$ cat src/rtl/program_counter_pkg.sv
// program_counter_pkg: shared word width, reset address and the {clr, load, inc, dec} control encoding
package program_counter_pkg;
  localparam int WORD_WIDTH = 16;
  localparam logic [WORD_WIDTH-1:0] DEFAULT_PC_RESET = '0;
  typedef struct packed {
    logic clr;
    logic load;
    logic inc;
    logic dec;
  } pc_ctrl_t;
endpackage

$ cat src/rtl/program_counter_if.sv
// program_counter_if: controls clr/load/inc/dec and in from jump logic (master), out/wrap back from the counter (slave)
interface program_counter_if import program_counter_pkg::*; #(parameter int WIDTH = WORD_WIDTH);
  logic clr;
  logic load;
  logic inc;
  logic dec;
  logic [WIDTH-1:0] in;
  logic [WIDTH-1:0] out;
  logic wrap;
  modport master (output clr, load, inc, dec, in, input out, wrap);
  modport slave (input clr, load, inc, dec, in, output out, wrap);
endinterface

$ cat src/rtl/program_counter_word_register.sv
// word_register: WIDTH-bit register; clk, rst_n (async low to RESET_VAL), en loads d into q
module word_register #(
  parameter int WIDTH = 16,
  parameter logic [WIDTH-1:0] RESET_VAL = '0
) (
  input  logic             clk,
  input  logic             rst_n,
  input  logic             en,
  input  logic [WIDTH-1:0] d,
  output logic [WIDTH-1:0] q
);
  always_ff @(posedge clk or negedge rst_n)
    if (!rst_n) q <= RESET_VAL;
    else if (en) q <= d;
endmodule

$ cat src/rtl/program_counter.sv
// program_counter: clk, rst_n (async low), bus.slave; priority clr>load>inc/dec>hold, registered out and one-cycle wrap pulse
module program_counter import program_counter_pkg::*; #(
  parameter int WIDTH = WORD_WIDTH,
  parameter logic [WIDTH-1:0] RESET_VAL = WIDTH'(DEFAULT_PC_RESET)
) (
  input  logic clk,
  input  logic rst_n,
  program_counter_if.slave bus
);
  pc_ctrl_t ctrl;
  logic [WIDTH-1:0] q, d;
  logic up, down, en, wrap_d, wrap_q;
  assign ctrl = {bus.clr, bus.load, bus.inc, bus.dec};
  always_comb begin
    up = ctrl.inc && !ctrl.dec;
    down = ctrl.dec && !ctrl.inc;
    en = ctrl.clr || ctrl.load || up || down;
    d = ctrl.clr ? RESET_VAL : ctrl.load ? bus.in : up ? q + 1'b1 : down ? q - 1'b1 : q;
    wrap_d = !ctrl.clr && !ctrl.load && ((up && &q) || (down && ~|q));
  end
  word_register #(.WIDTH(WIDTH), .RESET_VAL(RESET_VAL)) u_reg (
    .clk(clk),
    .rst_n(rst_n),
    .en(en),
    .d(d),
    .q(q)
  );
  always_ff @(posedge clk or negedge rst_n)
    if (!rst_n) wrap_q <= 1'b0;
    else wrap_q <= wrap_d;
  assign bus.out = q;
  assign bus.wrap = wrap_q;
endmodule

$ cat src/flat_wrapper.sv
// flat-port wrapper written by rule: the top's interface ports become plain ports
module program_counter_flat import program_counter_pkg::*;
#(
  parameter int WIDTH = WORD_WIDTH,
  parameter logic [WIDTH-1:0] RESET_VAL = WIDTH'(DEFAULT_PC_RESET)
)
  (clk, rst_n, bus_clr, bus_load, bus_inc, bus_dec, bus_in, bus_out, bus_wrap);
  program_counter_if #(.WIDTH(WIDTH)) bus_i ();
  input  logic clk;
  input  logic rst_n;
  input wire logic [$bits(bus_i.clr)-1:0] bus_clr;
  input wire logic [$bits(bus_i.load)-1:0] bus_load;
  input wire logic [$bits(bus_i.inc)-1:0] bus_inc;
  input wire logic [$bits(bus_i.dec)-1:0] bus_dec;
  input wire logic [$bits(bus_i.in)-1:0] bus_in;
  output wire logic [$bits(bus_i.out)-1:0] bus_out;
  output wire logic [$bits(bus_i.wrap)-1:0] bus_wrap;
  assign bus_i.clr = bus_clr;
  assign bus_i.load = bus_load;
  assign bus_i.inc = bus_inc;
  assign bus_i.dec = bus_dec;
  assign bus_i.in = bus_in;
  assign bus_out = bus_i.out;
  assign bus_wrap = bus_i.wrap;
  program_counter #(.WIDTH(WIDTH), .RESET_VAL(RESET_VAL)) u_core (.clk(clk), .rst_n(rst_n), .bus(bus_i));
endmodule
$ cat config.mk
export PLATFORM = asap7
export DESIGN_NAME = program_counter_flat
export DESIGN_NICKNAME = d
export VERILOG_FILES = /design/src/rtl/program_counter_pkg.sv /design/src/rtl/program_counter_if.sv /design/src/rtl/program_counter_word_register.sv /design/src/rtl/program_counter.sv /design/src/flat_wrapper.sv
export SDC_FILE = /design/constraint.sdc
export NUM_CORES = 1
export LEC_CHECK = 0
export BUFFER_PORTS_ARGS = -buffer_cell BUFx2_ASAP7_75t_R
export CAP_MARGIN = 10
export CORE_AREA = 1 1 8 8.2
export CORNER = BC
export CTS_BUF_LIST = BUFx8_ASAP7_75t_R
export CTS_CLUSTER_SIZE = 24
export DETAILED_ROUTE_END_ITERATION = 6
export DIE_AREA = 0 0 9 9.2
export GPL_ROUTABILITY_DRIVEN = 1
export PLACE_DENSITY = 0.9
export SLEW_MARGIN = 15
export SYNTH_ARGS = -nofsm -noshare
export SYNTH_HDL_FRONTEND = slang
export SYNTH_SLANG_ARGS = --single-unit
$ cat constraint.sdc
# times in ps, capacitances in fF
create_clock -name clk -period 320 [get_ports clk]
set_input_delay 16 -clock clk [delete_from_list [all_inputs] [get_ports clk]]
set_output_delay 16 -clock clk [all_outputs]
set_load 2 [all_outputs]
==> results.toml <==
[floorplan]
die_area_um2 = 82.8
std_cell_rows = 26
dieHeight_um = 9.20
start_util_pct = 55.8
coreArea_um2 = 48.9
die_w_um = 9
ios = 39

[cts]
cts.sinks = 17
cts_hold_buf = 3
cts_buffer_depth = 2
clkTransAtPathRegs_ps = 11
cts_tree = "built"
cts_made_buffers = 3
cts_setup_buffers = 0
htreeDepth = 1
root_buffer = "BUFx8"
clk_latency_ps = 34
cts_resized = 0

[logic_synthesis]
synth_cell_type_count = 37
synthTopCellsByCount = "INVx1, AO21x1, DFFASRHQNx1"
syn_area_um2 = 27.3
async_reset_ff_share_pct = 100
avgSynthCellArea_um2 = 0.121
yosys_warnings = 1
netlist.top_cell.by_area = "DFFASRHQNx1"
yosys-top-cells-area = "DFFASRHQNx1, XNOR2x2, AO21x1, AND2x2, AO32x1"
yosys_register_bits = 17
synth_top_area_share_pct = 23.6
yosysMostFrequentCell = "INVx1"
yosysSeqAreaShare_pct = 23.6
postSynthCellCount = 226
synth_top_flop_cell = "DFFASRHQNx1"

[final_layout]
nNetsFinal = 296
fillers = 269
fin_util_pct = 64.8
area_delta_synth_final_pct = 16.3
drive_above_1_share_pct = 36.8
diodes = 0

[detailed_routing]
wl_m2_um = 205
wl_per_cell_um = 2.02
drtIter0Drc = 83
routed_wl_um = 656
via_count = 2481
ant_nets = 0
vias_per_cell = 7.66
routed-wl-m3_um = 340
first_pass_iters = 4
m4_length_um = 86
drc = 0

[placed_design]
gp_congestion = 0.523
portBuffers = 38
hpwl_um = 486

[worst_setup_path]
rr_endpoint = "u_core.u_reg.q[12]"
worstPathMaxFanout = 7
path_class = "flop to flop"
r2r_slack_ps = 50
r2r_start = "u_core.u_reg.q[1]"
worstSetupStartpointType = "flop"
arrival_ps = 290
cp-end-kind = "flop"
required_ps = 340
r2r_cells = 8

[sta]
period_minus_slack_ps = 270
slew_viol_final = 0
setup_viol = 0
fmax_mhz = 3700
fin_crit_sh_pct = 84.4
fin_setup_tns_ps = 0
maxSlewHeadroom_pct = 76.1
hold_violations = 0
rsz0062_at_grt = "no"
skew_ps = 1.61
worst_pin_slew_ps = 76.3

[job]
drv_cap = 0

[worst_hold_path]
min_path_type = "primary input to asynchronous set/reset pin"

[grt]
overflow = 0
grt.total_usage_pct = 9.91
grt_max_degree = 22
grt_pass1_vias = 2263
grt_pass1_wl_um = 1050

[power]
powerDensity_nw_per_um2 = 11100
peakVddDrop_mv = 2.53
p_leak_nw = 17.7

[run_status]
outcome = "finished clean"
[flip-flops by register name, indices dropped and copies added (netlist names)]
name / cells
u_core.bus.wrap: 1
u_core.u_reg.q: 16
[logic make-up (layout without fill, tap and decap cells)]
kind of cell / count (synthesis) / in the layout / share of synthesized area [%]
simple gates: 83 / 83 / 30.0
compound gates: 66 / 66 / 26.6
buf+inv: 43 / 73 / 10.0
flops: 17 / 17 / 23.6
xor+xnor: 15 / 15 / 8.88
fa+ha+maj: 1 / 1 / 0.749
other cells: 1 / 17 / 0.160
[worst max-delay path, cell delays in order (launching register included)]
cell and delay (ps):
DFFASRHQNx1 65, FAx1 42, INVx1 17, AO22x1 25, AO32x1 25, OR5x1 36, NAND2x1 11, AO32x1 18
AO21x1 14
[cells in the final DEF, fill, tap and decap left out, drive strengths merged, types with 7 or more instances in the layout]
master and n:
OR3 8, BUF 46, XNOR2 15, OR4 8, INV 27, OR2 7, DFFASRHQN 17, AND3 8
NAND2 7, AND2 16, AO32 12, AND4 11, TIEHI 17, AO21 23
[area by class of cell]
| type | count | area, µm² | area share (%) |
|---|---|---|---|
| clock inverter | 1 | 0.0437 | 0.138 |
| tie | 17 | 0.744 | 2.34 |
| tap | 52 | 1.52 | 4.78 |
| sequential | 17 | 6.44 | 20.3 |
| inverter | 26 | 1.22 | 3.86 |
| multi-input combinational | 165 | 18.1 | 56.9 |
| clock buffer | 3 | 0.525 | 1.66 |
| timing repair buffer | 43 | 3.16 | 9.98 |
[power by group]
part	total, mW	switching [mW]	internal, mW
clock network	0.0713	0.0280	0.0432
logic	0.187	0.0899	0.0966
registers	0.0945	0.0253	0.0692
[routing by layer]
metal  part of all wire [%]  track usage [%]
M2                       31             21.5
M3                       52             21.0
M4                       13             2.60
M5                      3.5             2.79
M6                        0                0
M7                        0                0
[how the worst max path moves through the flow]
stage                            from                  to  slack, ps  cells after the start
finish              u_core.u_reg.q[1]  u_core.u_reg.q[12]         50                      8
global route        u_core.u_reg.q[1]  u_core.u_reg.q[12]         45                      8
CTS                 u_core.u_reg.q[1]  u_core.u_reg.q[12]         55                      8
detailed placement            bus_dec  u_core.u_reg.q[12]         41                     12
global placement              bus_dec  u_core.u_reg.q[12]         44                     12
floorplan                     bus_dec  u_core.u_reg.q[12]         43                     13
[through the flow]
step	cell area (µm²)	setup slack [ps]	power, mW	instances	hold WS (ps)
floorplan	28.0	43.4	0.255	242	-0.903
global placement	30.9	44.1	0.277	317	24.3
detailed placement	30.9	40.5	0.278	317	24.6
CTS	31.7	54.8	0.352	324	0.955
global route	31.7	45.2	0.363	324	2.11
finish	31.7	49.9	0.352	324	0.912
Note: power is estimated with default switching activity, not from simulation.
